$ cat config.mk
export PLATFORM = ihp-sg13g2
export DESIGN_NAME = alu_operand_stage
export DESIGN_NICKNAME = d
export VERILOG_FILES = /design/src/rtl/alu_operand_stage.sv
export SDC_FILE = /design/constraint.sdc
export NUM_CORES = 1
export LEC_CHECK = 0
export BUFFER_PORTS_ARGS = -buffer_cell sg13g2_buf_4
export CORE_ASPECT_RATIO = 0.6
export CORE_MARGIN = 20
export CORE_UTILIZATION = 55
export CTS_BUF_LIST = sg13g2_buf_8
export DETAILED_ROUTE_END_ITERATION = 16
export PLACE_DENSITY_LB_ADDON = 0.3
export SLEW_MARGIN = 20
export SYNTH_ARGS = -nofsm -noshare
export SYNTH_HDL_FRONTEND = slang
export SYNTH_SLANG_ARGS = --single-unit
$ cat constraint.sdc
create_clock -name clk -period 7.9 [get_ports clk]
set_input_delay 0.79 -clock clk [delete_from_list [all_inputs] [get_ports clk]]
set_output_delay 0.79 -clock clk [all_outputs]
set_load 0.03 [all_outputs]
$ cat src/rtl/alu_operand_stage.sv
`default_nettype none
// ============================================================================
// Module   : alu_operand_stage
// Purpose  : ALU input stage. Latches NUM_OPS operands of WIDTH bits plus a
//            sideband tag behind a valid/ready handshake. A main register
//            drives the ALU and a skid register absorbs one extra entry, so
//            decode/issue can keep streaming while the ALU stalls. A
//            synchronous flush squashes every buffered entry.
// Ports    : clk, rst (async, active-high), flush
//            in_valid / in_ready / in_data / in_tag    upstream side
//            out_valid / out_ready / out_data / out_tag  ALU side
//            occupancy                                   entries held (0..2)
// Revision : 1.0 - initial release
// ============================================================================
module alu_operand_stage #(
  parameter int               WIDTH     = 32,
  parameter int               NUM_OPS   = 2,
  parameter int               TAG_W     = 5,
  parameter logic [WIDTH-1:0] RESET_VAL = '0
) (
  input  logic                     clk,
  input  logic                     rst,
  input  logic                     flush,
  input  logic                     in_valid,
  output logic                     in_ready,
  input  logic [NUM_OPS*WIDTH-1:0] in_data,
  input  logic [TAG_W-1:0]         in_tag,
  output logic                     out_valid,
  input  logic                     out_ready,
  output logic [NUM_OPS*WIDTH-1:0] out_data,
  output logic [TAG_W-1:0]         out_tag,
  output logic [1:0]               occupancy
);

  localparam int                     DATA_W   = NUM_OPS * WIDTH;
  localparam logic [DATA_W-1:0]      DATA_RST = {NUM_OPS{RESET_VAL}};
  localparam logic [TAG_W-1:0]       TAG_RST  = TAG_W'(RESET_VAL);

  // The state encoding doubles as the occupancy count.
  typedef enum logic [1:0] {
    EMPTY = 2'd0,
    ONE   = 2'd1,
    FULL  = 2'd2
  } state_t;

  state_t              state;
  state_t              state_nxt;

  logic [DATA_W-1:0]   main_data;
  logic [TAG_W-1:0]    main_tag;
  logic [DATA_W-1:0]   skid_data;
  logic [TAG_W-1:0]    skid_tag;

  logic                in_fire;
  logic                out_fire;
  logic                load_main_in;
  logic                load_main_skid;
  logic                load_skid;

  // Handshake outputs decode only registered state.
  assign in_ready  = (state != FULL);
  assign out_valid = (state != EMPTY);
  assign occupancy = state;
  assign out_data  = main_data;
  assign out_tag   = main_tag;

  assign in_fire   = in_valid & in_ready;
  assign out_fire  = out_valid & out_ready;

  // --------------------------------------------------------------------------
  // Next-state and register-load decode
  // --------------------------------------------------------------------------
  always_comb begin
    state_nxt      = state;
    load_main_in   = 1'b0;
    load_main_skid = 1'b0;
    load_skid      = 1'b0;
    if (flush) begin
      // Squash wins over everything; a concurrent input is dropped and a
      // concurrent ALU consume is simply not re-presented.
      state_nxt = EMPTY;
    end else begin
      case (state)
        EMPTY: begin
          if (in_fire) begin
            load_main_in = 1'b1;
            state_nxt    = ONE;
          end
        end
        ONE: begin
          if (in_fire && out_fire) begin
            load_main_in = 1'b1;
          end else if (in_fire) begin
            load_skid = 1'b1;
            state_nxt = FULL;
          end else if (out_fire) begin
            state_nxt = EMPTY;
          end
        end
        FULL: begin
          // in_ready is low here, so only the drain path exists.
          if (out_fire) begin
            load_main_skid = 1'b1;
            state_nxt      = ONE;
          end
        end
        default: begin
          state_nxt = EMPTY;
        end
      endcase
    end
  end

  // --------------------------------------------------------------------------
  // State register
  // --------------------------------------------------------------------------
  always_ff @(posedge clk or posedge rst) begin
    if (rst) begin
      state <= EMPTY;
    end else begin
      state <= state_nxt;
    end
  end

  // --------------------------------------------------------------------------
  // Data/tag registers. Flush only clears the state; payload may go stale.
  // --------------------------------------------------------------------------
  always_ff @(posedge clk or posedge rst) begin
    if (rst) begin
      main_data <= DATA_RST;
      main_tag  <= TAG_RST;
      skid_data <= DATA_RST;
      skid_tag  <= TAG_RST;
    end else begin
      if (load_main_in) begin
        main_data <= in_data;
        main_tag  <= in_tag;
      end else if (load_main_skid) begin
        main_data <= skid_data;
        main_tag  <= skid_tag;
      end
      if (load_skid) begin
        skid_data <= in_data;
        skid_tag  <= in_tag;
      end
    end
  end

endmodule
`default_nettype wire

======== Yosys cells after proc, flatten, opt, wreduce, memory -nomap -nowiden ========
Cells that the tools add are included.
storage, ports and cells
  flip-flop bits (word level) ............. 140
  logic and storage cells ................. 40
cells by class
  equality and inequality tests ........... 7
  multiplexer cells ....................... 21
  bitwise gates (word level) .............. 2
  reductions and logical operators ........ 5
operators by type and width
  kind                                           number
  2-to-1 mux 64 bit                              2
  2-to-1 mux 2 bit                               6
  2-to-1 mux 5 bit                               2
  2-to-1 mux 1 bit                               9
  != test 3 bit, second input constant           3
  case mux 2 bit (3 select lines)                1
  != test 4 bit, second input constant           1
  AND reduction 4 bit                            1
  nonzero test 2 bit                             2
  bitwise AND 1 bit                              2
  == test 2 x 1 -> 1 bit, second input constant  1
  == test 2 bit, second input constant           1
  zero test 2 bit                                1
  != test 2 bit, second input constant           1
  case mux 1 bit (2 select lines)                1
  logical AND 1 bit                              1

======== Logic depth before layout (Yosys ltp) ========
Gate-level depths: netlist of run 1.
  word-level depth ........................ 7
  mapped depth ............................ 7
  depth with buffers taken out ............ 4

======== Worst setup path before layout of run 1 ========
OpenSTA, ideal clock, no wires.
  path kind ............................... input port to flip-flop
  start ................................... in in_valid
  end ..................................... reg skid_data[34]
  setup time .............................. 0.122 ns
  arrival ................................. 1.413 ns
  setup slack ............................. 6.366 ns
  stages .................................. 6
  path buffers ............................ 3
  path through ............................ nand2b_2 nor4_2 buf_8 buf_8 buf_8 mux2_1
between the ends
  cells in the longest elaborated chain, start to end .. 5
  elaborated cells between the ends (all ways) .. 6
  classes of those cells .................. mux: 4; bitwise: 1; reduce/logical: 1
RTL lines
  item                                                          RTL line  text
  start, declared                                               24        input logic in_valid,
  bitwise AND 1 bit (*)                                         67        assign in_fire = in_valid & in_ready;
  2-to-1 mux 1 bit / logical AND 1 bit (equally long branches)  93, 91
  2-to-1 mux 1 bit (*)                                          91        if (in_fire && out_fire) begin
  2-to-1 mux 1 bit (*)                                          83        case (state)
  2-to-1 mux 1 bit (*)                                          78        if (flush) begin
  end signal, assigned                                          143       skid_data <= in_data;
  end, declared                                                 51        logic [DATA_W-1:0] skid_data;
Every way passes the cells marked *; elsewhere a longest branch is shown, timed or not.
A chain may end at the register's enable or synchronous reset.

==> results of run 1 <==
## where the power goes
part	switching (mW)	internal, mW	total (mW)
Sequential	0.0590	1.16	1.22
Clock	0.228	0.457	0.686
Combinational	0.137	0.140	0.277
## cells in the final DEF, fill, tap and decap left out
master and instances:
and2_1 1, a22oi_1 70, nor4_2 1, buf_4 146
nor3_1 1, nor2b_2 1, inv_1 17, nor2_1 2
dfrbpq_1 140, nand2_1 70, o21ai_1 70, nor2b_1 2
buf_8 49, a21oi_1 2, buf_1 73, nand2b_2 1
nor3_2 1, mux2_1 69
## critical path, stage by stage
cell	delay (ns)
buf_4	0.06
inv_1	0.10
buf_1	0.22
buf_1	0.21
buf_1	0.23
buf_1	0.23
buf_1	0.22
buf_1	0.26
## cells by family after synthesis
| family | count (synthesis) | synth area share |
|---|---|---|
| AND/OR/NAND/NOR | 80 | 0.0582 |
| flip-flops | 140 | 0.639 |
| AO/OA/AOI/OAI | 142 | 0.132 |
| buffers and inverters | 44 | 0.0541 |
| multiplexers | 69 | 0.117 |
## metrics by stage
step / area, µm² / instances
5_1_grt: 14000 / 716
3_3_place_gp: 12800 / 655
6_report: 14000 / 716
4_1_cts: 14000 / 716
3_5_place_dp: 12800 / 655
2_1_floorplan: 10700 / 475
## layer usage
layer,part of all wire,GRT usage,routed length [µm]
Metal2,0.50,0.221,11500
Metal3,0.48,0.164,10900
Metal4,0.018,0,422
Metal5,0,0,0
## path summary, 6_finish.rpt
check / cells after the start / slack, ns / end
worst max-delay path: 8 / 5.69 / out_data[10]
worst min-delay path: 2 / 0.29 / out_tag[3]
worst max register to register: 7 / 6.00 / skid_data[59]
worst min register to register: 2 / 0.29 / out_tag[3]
max in group clk: 8 / 5.72 / skid_data[59]
min in group asynchronous: 2 / 0.78 / out_data[28]
## area by class of cell
cell class / count / area [µm²]
clock buffers: 49 / 1160
clock inverters: 12 / 65.3
fillers: 690 / 4320
inverters: 5 / 27.2
multi-input cells: 291 / 3290
flip-flops and latches: 140 / 6860
repair buffers: 219 / 2650
## sequential cells by signal, summed over array words and instances, names as in the netlist
| signal | count |
|---|---|
| out_tag | 5 |
| occupancy | 2 |
| skid_tag | 5 |
| out_data | 64 |
| skid_data | 64 |
==> impl_metrics.yaml, run 1 <==
run_status:
  outcome: "finished, violations left"
  violations: "max-fanout violations"
sta:
  worst_pin_slew_ns: 0.390
  maxSlewViolCount: 0
  fanout_violations: 1
  skew_ns: 0.00650
  setup_tns_ns: 0
  setup_viol: 0
  timing.final.crit_share: 0.280
  min_period_ns: 2.21
  holdWs_ns: 0.294
  fin_ws_ns: 5.69
  rsz0062_at_grt: "false"
  max_freq_mhz: 453
  hold_viol: 0
  worst_slew_margin_rel: 0.845
detailed_routing:
  ant_nets: 0
  via_per_inst: 6.47
  wire_per_inst_um: 31.9
  drc: 0
  dr.pass1.iters: 4
  drtIter0Drc: 195
  num_vias: 4630
  wl_mm: 22.9
clocking:
  post_cts.repair.setup_buffers: 0
  cts_tree: "built"
  cts_resized: 0
  cts_root_buf: "buf_8"
  ctsHtreeMaxLevel: 5
  path_clk_slew_ns: 0.02
  insertion_delay_ns: 0.30
  clock_sinks: 140
  cts_buffer_depth: 3
  hold_buffers: 0
  numCtsBuffers: 49
synth:
  synth_cell_types: 19
  synthesis.nets: 549
  synthFlopType: "dfrbpq_1"
  syn_area_per_cell_um2: 22.6
  synth_area_um2: 10700
  yosysMostFrequentCell: "dfrbpq_1"
  synth_common_cells: "dfrbpq_1, a22oi_1, nand2_1, o21ai_1, mux2_1"
  synth_top_area_cell: "dfrbpq_1"
  ys.warnings.count: 1
  ys_seq_area_frac: 0.639
  synth_area_leaders: "dfrbpq_1, mux2_1, a22oi_1"
  yosysTopAreaCellShare: 0.639
  synth_seq_cells: 140
  netlist_instances: 475
layout:
  finish.utilization: 0.765
  synthToLayoutAreaGrowth_pct: 30.9
  drive_above_1_share: 0.278
  final_nets: 780
  antennaDiodeCount: 0
grt:
  overflow: 0
  grt_pass1_wl_mm: 35.6
  grt_pass1_vias: 5164
  grtUsageTotal: 0.0949
  antenna_found_initial: 0
  grt_max_degree: 17
critical_path:
  crit_arrival_ns: 2.32
  end_kind: "asynchronous set/reset pin"
  r2r_start: "occupancy[1]"
  start_kind: "primary input"
  crit_path_start: "rst"
  critPathRequiredTime_ns: 8.01
  crit_type: "in2async"
  path_max_fanout: 8
floorplan:
  pin_count: 147
  num_rows: 27
  core_area_um2: 18400
  well_tap_count: 0
  die_height_um: 148
  die_area_um2: 32700
  initial_core_util: 0.584
  die_w_um: 220
min_path:
  min_path_type: "reg2reg"
  min_from: "out_tag[3]"
run:
  maxCapViolations: 0
placement:
  hpwl_mm: 17.8
  io_buffers: 146
  gp_congestion: 0.539
  pre_cts_slack_ns: 5.39
power_and_ir_drop:
  p_per_area_nw_per_um2: 155
  p_total_mw: 2.18
  ir_drop_uv: 1820
  p_leak_nw: 404
Note: power is estimated with default switching activity, not from simulation.
==> run 2: changes to the inputs <==
--- a/config.mk
+++ b/config.mk
@@ -8,7 +8,7 @@
 export BUFFER_PORTS_ARGS = -buffer_cell sg13g2_buf_4
 export CORE_ASPECT_RATIO = 0.6
 export CORE_MARGIN = 20
-export CORE_UTILIZATION = 55
+export CORE_UTILIZATION = 50
 export CTS_BUF_LIST = sg13g2_buf_8
 export DETAILED_ROUTE_END_ITERATION = 16
 export PLACE_DENSITY_LB_ADDON = 0.3
==> constraint.sdc (replaced) <==
create_clock -name clk -period 1.8 [get_ports clk]
set_input_delay 0.18 -clock clk [delete_from_list [all_inputs] [get_ports clk]]
set_output_delay 0.18 -clock clk [all_outputs]
set_load 0.03 [all_outputs]
==> run 2 against run 1 <==
Compared with the run above:
- the flow still finishes with violations (max-fanout violations)
- hold slack worse by 0.26 ns
- clock power grew to 4.4 times the previous value
- first-iteration DRC count is 12% higher
- sequential power grew to 4.4 times the previous value
- power grew to 4.4 times the previous value
- register-to-register slack worse by 5.7 ns
- flip-flop and latch count stayed put
- global-route usage is 0.91 points lower
- die area is 7.7% higher
- core utilization is 7.8 points lower
- sequential share of layout area is 0.54 points lower
- largest cell class unchanged
==> impl_metrics.yaml, run 2 (synthesized netlist as in run 1, its figures left out) <==
layout:
  synthToLayoutAreaGrowth_pct: 32.4
  drive_above_1_share: 0.293
  final_cells: 728
  finish.utilization: 0.687
  antennaDiodeCount: 0
  final_cell_area_um2: 14200
  final_cell_mix: "buf_4, dfrbpq_1, buf_1"
  layout_commonest_cell: "buf_4"
  final_nets: 792
clocking:
  path_clk_slew_ns: 0.03
  insertion_delay_ns: 0.30
  cts_tree: "built"
  post_cts.repair.setup_buffers: 0
  cts_buffer_depth: 3
  cts_resized: 0
  hold_buffers: 0
  ctsHtreeMaxLevel: 5
  cts_root_buf: "buf_8"
  clock_sinks: 140
  numCtsBuffers: 49
sta:
  timing.final.crit_share: 0.837
  fanout_violations: 1
  setup_viol: 0
  skew_ns: 0.00463
  maxSlewViolCount: 0
  rsz0062_at_grt: "false"
  min_period_ns: 1.51
  worst_pin_slew_ns: 0.477
  hold_viol: 0
  fin_ws_ns: 0.294
  setup_tns_ns: 0
  worst_slew_margin_rel: 0.810
  max_freq_mhz: 664
placement:
  hpwl_mm: 17.2
  dpl.cell_count: 667
  pre_cts_slack_ns: 0.272
  io_buffers: 146
  gp_congestion: 0.516
  placed_cell_area_um2: 13000
detailed_routing:
  wl_mm: 22.5
  drtIter0Drc: 218
  wire_per_inst_um: 30.9
  drc: 0
  via_per_inst: 6.22
  dr.pass1.iters: 4
  num_vias: 4528
  ant_nets: 0
critical_path:
  critical_path.top_delay_family: "simple AND/OR/NAND/NOR gates"
  path_max_fanout: 8
  start_kind: "register"
  crit_arrival_ns: 1.68
  path_cells: "nand2b_2 -> nor4_2 -> buf_2 -> buf_1 -> mux2_1"
  end_kind: "register"
  crit_type: "reg2reg"
  crit_slowest_cell: "nor4_2"
  worst-path-buf-inv: 2
  critPathRequiredTime_ns: 1.97
  slowest_delay_ns: 0.39
grt:
  antenna_found_initial: 0
  overflow: 0
  grt_pass1_vias: 4966
  grtUsageTotal: 0.0858
  grt_max_degree: 17
  grt_pass1_wl_mm: 34.9
run_status:
  outcome: "finished, violations left"
  violations: "max-fanout violations"
min_path:
  min_path_type: "in2reg"
floorplan:
  initial_core_util: 0.519
  die_w_um: 229
  die_height_um: 153
  well_tap_count: 0
  die_area_um2: 35200
  pin_count: 147
  core_area_um2: 20700
  num_rows: 29
run:
  maxCapViolations: 0
power_and_ir_drop:
  p_per_area_nw_per_um2: 674
  ir_drop_uv: 21000
  p_leak_nw: 533
run 2: changes by cell type in the layout (fill, tap and decap cells not counted):
| cell | previous run | this run |
|---|---|---|
| inv_1 | 17 | 16 |
| buf_2 | 0 | 8 |
| inv_2 | 0 | 1 |
| buf_8 | 49 | 51 |
| buf_1 | 73 | 72 |
| buf_4 | 146 | 149 |
run 2: final timing paths:
kind                                    from            end  slack, ns  cells after the start
worst max-delay path            occupancy[1]  skid_data[15]       0.29                      5
worst min-delay path                   flush   occupancy[0]       0.04                      2
worst max register to register  occupancy[1]  skid_data[15]       0.29                      5
worst min register to register   out_data[8]    out_data[8]       0.30                      2
max in group asynchronous                rst  skid_data[45]       1.09                      4
min in group asynchronous                rst   out_data[48]       0.15                      2
run 2: area by class of cell:
cell class | instances | area, µm²
clock buffer | 49 | 1160
clock inverter | 12 | 65.3
fill | 917 | 6470
inverter | 5 | 29.0
multi-input combinational | 291 | 3290
sequential | 140 | 6860
timing repair buffer | 231 | 2810
run 2: per-layer routing:
metal / global-route usage / wire length, µm / vias up / part of all wire
Metal1: - / - / 2316 / -
Metal2: 0.211 / 12000 / 2119 / 0.53
Metal3: 0.139 / 10200 / 91 / 0.45
Metal4: 0 / 394 / 2 / 0.018
Metal5: 0 / 7 / - / 0.00031
run 2: power breakdown:
group / switching (mW) / total [mW] / internal, mW
clock: 0.992 / 3.00 / 2.01
combinational: 0.596 / 1.22 / 0.626
sequential: 0.252 / 5.35 / 5.10
total: 1.84 / 9.57 / 7.73
run 2: metrics by stage:
stage	power, mW	hold WS [ns]
5_1_grt	9.88	0.0216
6_report	9.57	0.0379
3_5_place_dp	6.60	0.289
3_3_place_gp	6.55	0.287
2_1_floorplan	5.99	0.233
4_1_cts	9.62	0.0275
==> run 3: changes to the inputs <==
--- a/config.mk
+++ b/config.mk
@@ -5,10 +5,11 @@
 export SDC_FILE = /design/constraint.sdc
 export NUM_CORES = 1
 export LEC_CHECK = 0
+export ABC_AREA = 1
 export BUFFER_PORTS_ARGS = -buffer_cell sg13g2_buf_4
 export CORE_ASPECT_RATIO = 0.6
 export CORE_MARGIN = 20
-export CORE_UTILIZATION = 50
+export CORE_UTILIZATION = 55
 export CTS_BUF_LIST = sg13g2_buf_8
 export DETAILED_ROUTE_END_ITERATION = 16
 export PLACE_DENSITY_LB_ADDON = 0.3
==> constraint.sdc (replaced) <==
create_clock -name clk -period 1.6 [get_ports clk]
set_input_delay 0.16 -clock clk [delete_from_list [all_inputs] [get_ports clk]]
set_output_delay 0.16 -clock clk [all_outputs]
set_load 0.03 [all_outputs]
==> run 3 against run 2 <==
Compared with the run above:
- the run still ends with max-fanout violations unresolved
- flip-flop and latch count stayed put
- global-route usage is 0.45 points higher
- critical endpoint is now out_tag[0]
- via count is 2.3% lower
- routed wire length is 2.5% lower
- synthesized cell count is 0.84% higher
- hold slack better by 0.022 ns
- sequential power is 20% higher
- maximum frequency is 9.2% higher
- core utilization is 8.0 points higher
- die area is 7.6% lower
- design area is 1.0% lower
==> impl_metrics.yaml, run 3 <==
run_status:
  violations: "max-fanout violations"
  outcome: "finished, violations left"
clocking:
  cts_resized: 0
  cts_tree: "built"
  numCtsBuffers: 49
  path_clk_slew_ns: 0.03
  clock_sinks: 140
  post_cts.repair.setup_buffers: 0
  cts_buffer_depth: 3
  ctsHtreeMaxLevel: 5
  insertion_delay_ns: 0.30
  hold_buffers: 0
  cts_root_buf: "buf_8"
detailed_routing:
  wl_metal3_mm: 10.5
  ant_nets: 0
  wl_metal4_um: 342
  wire_per_inst_um: 30.3
  num_vias: 4424
  via_per_inst: 6.10
  dr.pass1.iters: 4
  drc: 0
  drtIter0Drc: 190
  wl_mm: 21.9
  wirelength_metal2_mm: 11.1
grt:
  grt_pass1_vias: 4892
  grt_pass1_wl_mm: 33.9
  grtUsageTotal: 0.0903
  antenna_found_initial: 0
  overflow: 0
  grt_max_degree: 17
critical_path:
  end_kind: "register"
  crit_arrival_ns: 1.56
  crit_type: "reg2reg"
  critPathRequiredTime_ns: 1.78
  path_max_fanout: 8
  start_kind: "register"
run:
  maxCapViolations: 0
synth:
  synth_top_area_cell: "dfrbpq_1"
  ys_seq_area_frac: 0.643
  synth_area_leaders: "dfrbpq_1, mux2_1, nand2_1"
  synth_seq_cells: 140
  ys.warnings.count: 1
  netlist_instances: 479
  synth_cell_types: 18
  synth_common_cells: "dfrbpq_1, nand2_1, a22oi_1, mux2_1, nand2_2"
  synth_area_um2: 10700
  yosysTopAreaCellShare: 0.643
  synthesis.nets: 553
  synthFlopType: "dfrbpq_1"
  syn_area_per_cell_um2: 22.3
  yosysMostFrequentCell: "dfrbpq_1"
power_and_ir_drop:
  power_frac_seq: 0.559
  p_per_area_nw_per_um2: 816
  intPower_mw: 9.17
  p_sw_mw: 2.30
  switching_share: 0.201
  p_comb_frac: 0.146
  clockPowerShare: 0.294
  p_leak_nw: 402
  ir_drop_uv: 8640
  p_total_mw: 11.5
layout:
  final_cell_mix: "buf_4, dfrbpq_1, nand2_1, mux2_1, a22oi_1"
  layout_commonest_cell: "buf_4"
  regArea_um2: 6860
  drive_above_1_share: 0.312
  n_fill_cell: 704
  multi_input_area_um2: 3280
  synthToLayoutAreaGrowth_pct: 31.8
  final_nets: 789
  antennaDiodeCount: 0
sta:
  maxSlewViolCount: 0
  max_freq_mhz: 725
  skew_ns: 0.00643
  hold_viol: 0
  setup_tns_ns: 0
  timing.final.crit_share: 0.862
  worst_pin_slew_ns: 0.244
  fanout_violations: 1
  worst_slew_margin_rel: 0.903
  setup_viol: 0
  min_period_ns: 1.38
  rsz0062_at_grt: "false"
floorplan:
  initial_core_util: 0.582
  num_rows: 27
  die_w_um: 220
  die_area_um2: 32500
  die_height_um: 148
  well_tap_count: 0
  core_area_um2: 18300
  pin_count: 147
min_path:
  min_path_type: "in2reg"
placement:
  gp_congestion: 0.542
  hpwl_mm: 17.1
  io_buffers: 146
## run 3: cell count changes in the layout (fill, tap and decap cells not counted), moves of 2 or more
cell | previous run | this run
o21ai_1 | 70 | 1
nand2_1 | 70 | 127
nand2_2 | 0 | 21
buf_2 | 8 | 2
buf_1 | 72 | 68
nor2_2 | 0 | 3
buf_8 | 51 | 49
inv_2 | 1 | 3
nand3_1 | 0 | 2
nor2_1 | 2 | 4
## run 3: final cells by class
cell class / instances / share of cell area
Sequential cell: 140 / 0.488
Multi-Input combinational cell: 300 / 0.233
Clock buffer: 49 / 0.0822
Clock inverter: 12 / 0.00465
Inverter: 6 / 0.00271
Timing Repair Buffer: 218 / 0.189
## run 3: layer usage
layer,share of wire,up-vias,track usage
Metal1,-,2252,-
Metal3,0.48,66,0.154
Metal5,0,-,0
Metal4,0.016,0,0.00138
Metal2,0.51,2106,0.212
## run 3: final timing paths
path                            slack [ns]            end  cells after the start          from
worst max-delay path                  0.22     out_tag[0]                      8  occupancy[1]
worst min-delay path                  0.06  skid_data[26]                      2   in_data[26]
worst max register to register        0.22     out_tag[0]                      8  occupancy[1]
worst min register to register        0.29   out_data[29]                      2  out_data[29]
max in group asynchronous             0.92    out_data[0]                      4           rst
min in group asynchronous             0.29  skid_data[36]                      3           rst
## run 3: per-stage QoR
step	std cells	hold WS [ns]	area, µm²	worst slack [ns]	util
final	725	0.0603	14100	0.220	0.767
after CTS	725	0.0447	14100	0.251	0.767
after global placement	664	0.286	12800	0.339	0.701
after global routing	725	0.0353	14100	0.126	0.767
after detailed placement	664	0.287	12800	0.248	0.701
after floorplan	479	0.288	10700	0.0113	-
## run 3: worst max-delay path, cell delays in order (launching register included)
cell and delay, ns:
dfrbpq_1 0.25, nor2_2 0.12, nand2_2 0.06, nor2_2 0.13, buf_1 0.18, buf_1 0.19
buf_1 0.19, a22oi_1 0.11, nand2_2 0.04
## run 3: power by group through the flow
| stage | Combinational, mW | Sequential, mW | Clock (mW) |
|---|---|---|---|
| floorplan | 0.675 | 6.65 | 0 |
| global placement | 1.64 | 6.41 | 0 |
| detailed placement | 1.68 | 6.44 | 0 |
| CTS | 1.70 | 6.42 | 3.39 |
| global route | 1.80 | 6.49 | 3.55 |
| finish | 1.68 | 6.41 | 3.37 |
## run 3: cell families after synthesis
logic type / after synthesis / share of synthesized area
muxes: 69 / 0.117
AOI/OAI and AO/OA: 72 / 0.0727
buffers and inverters: 39 / 0.0497
and+or+nand+nor: 159 / 0.117
DFF: 140 / 0.643
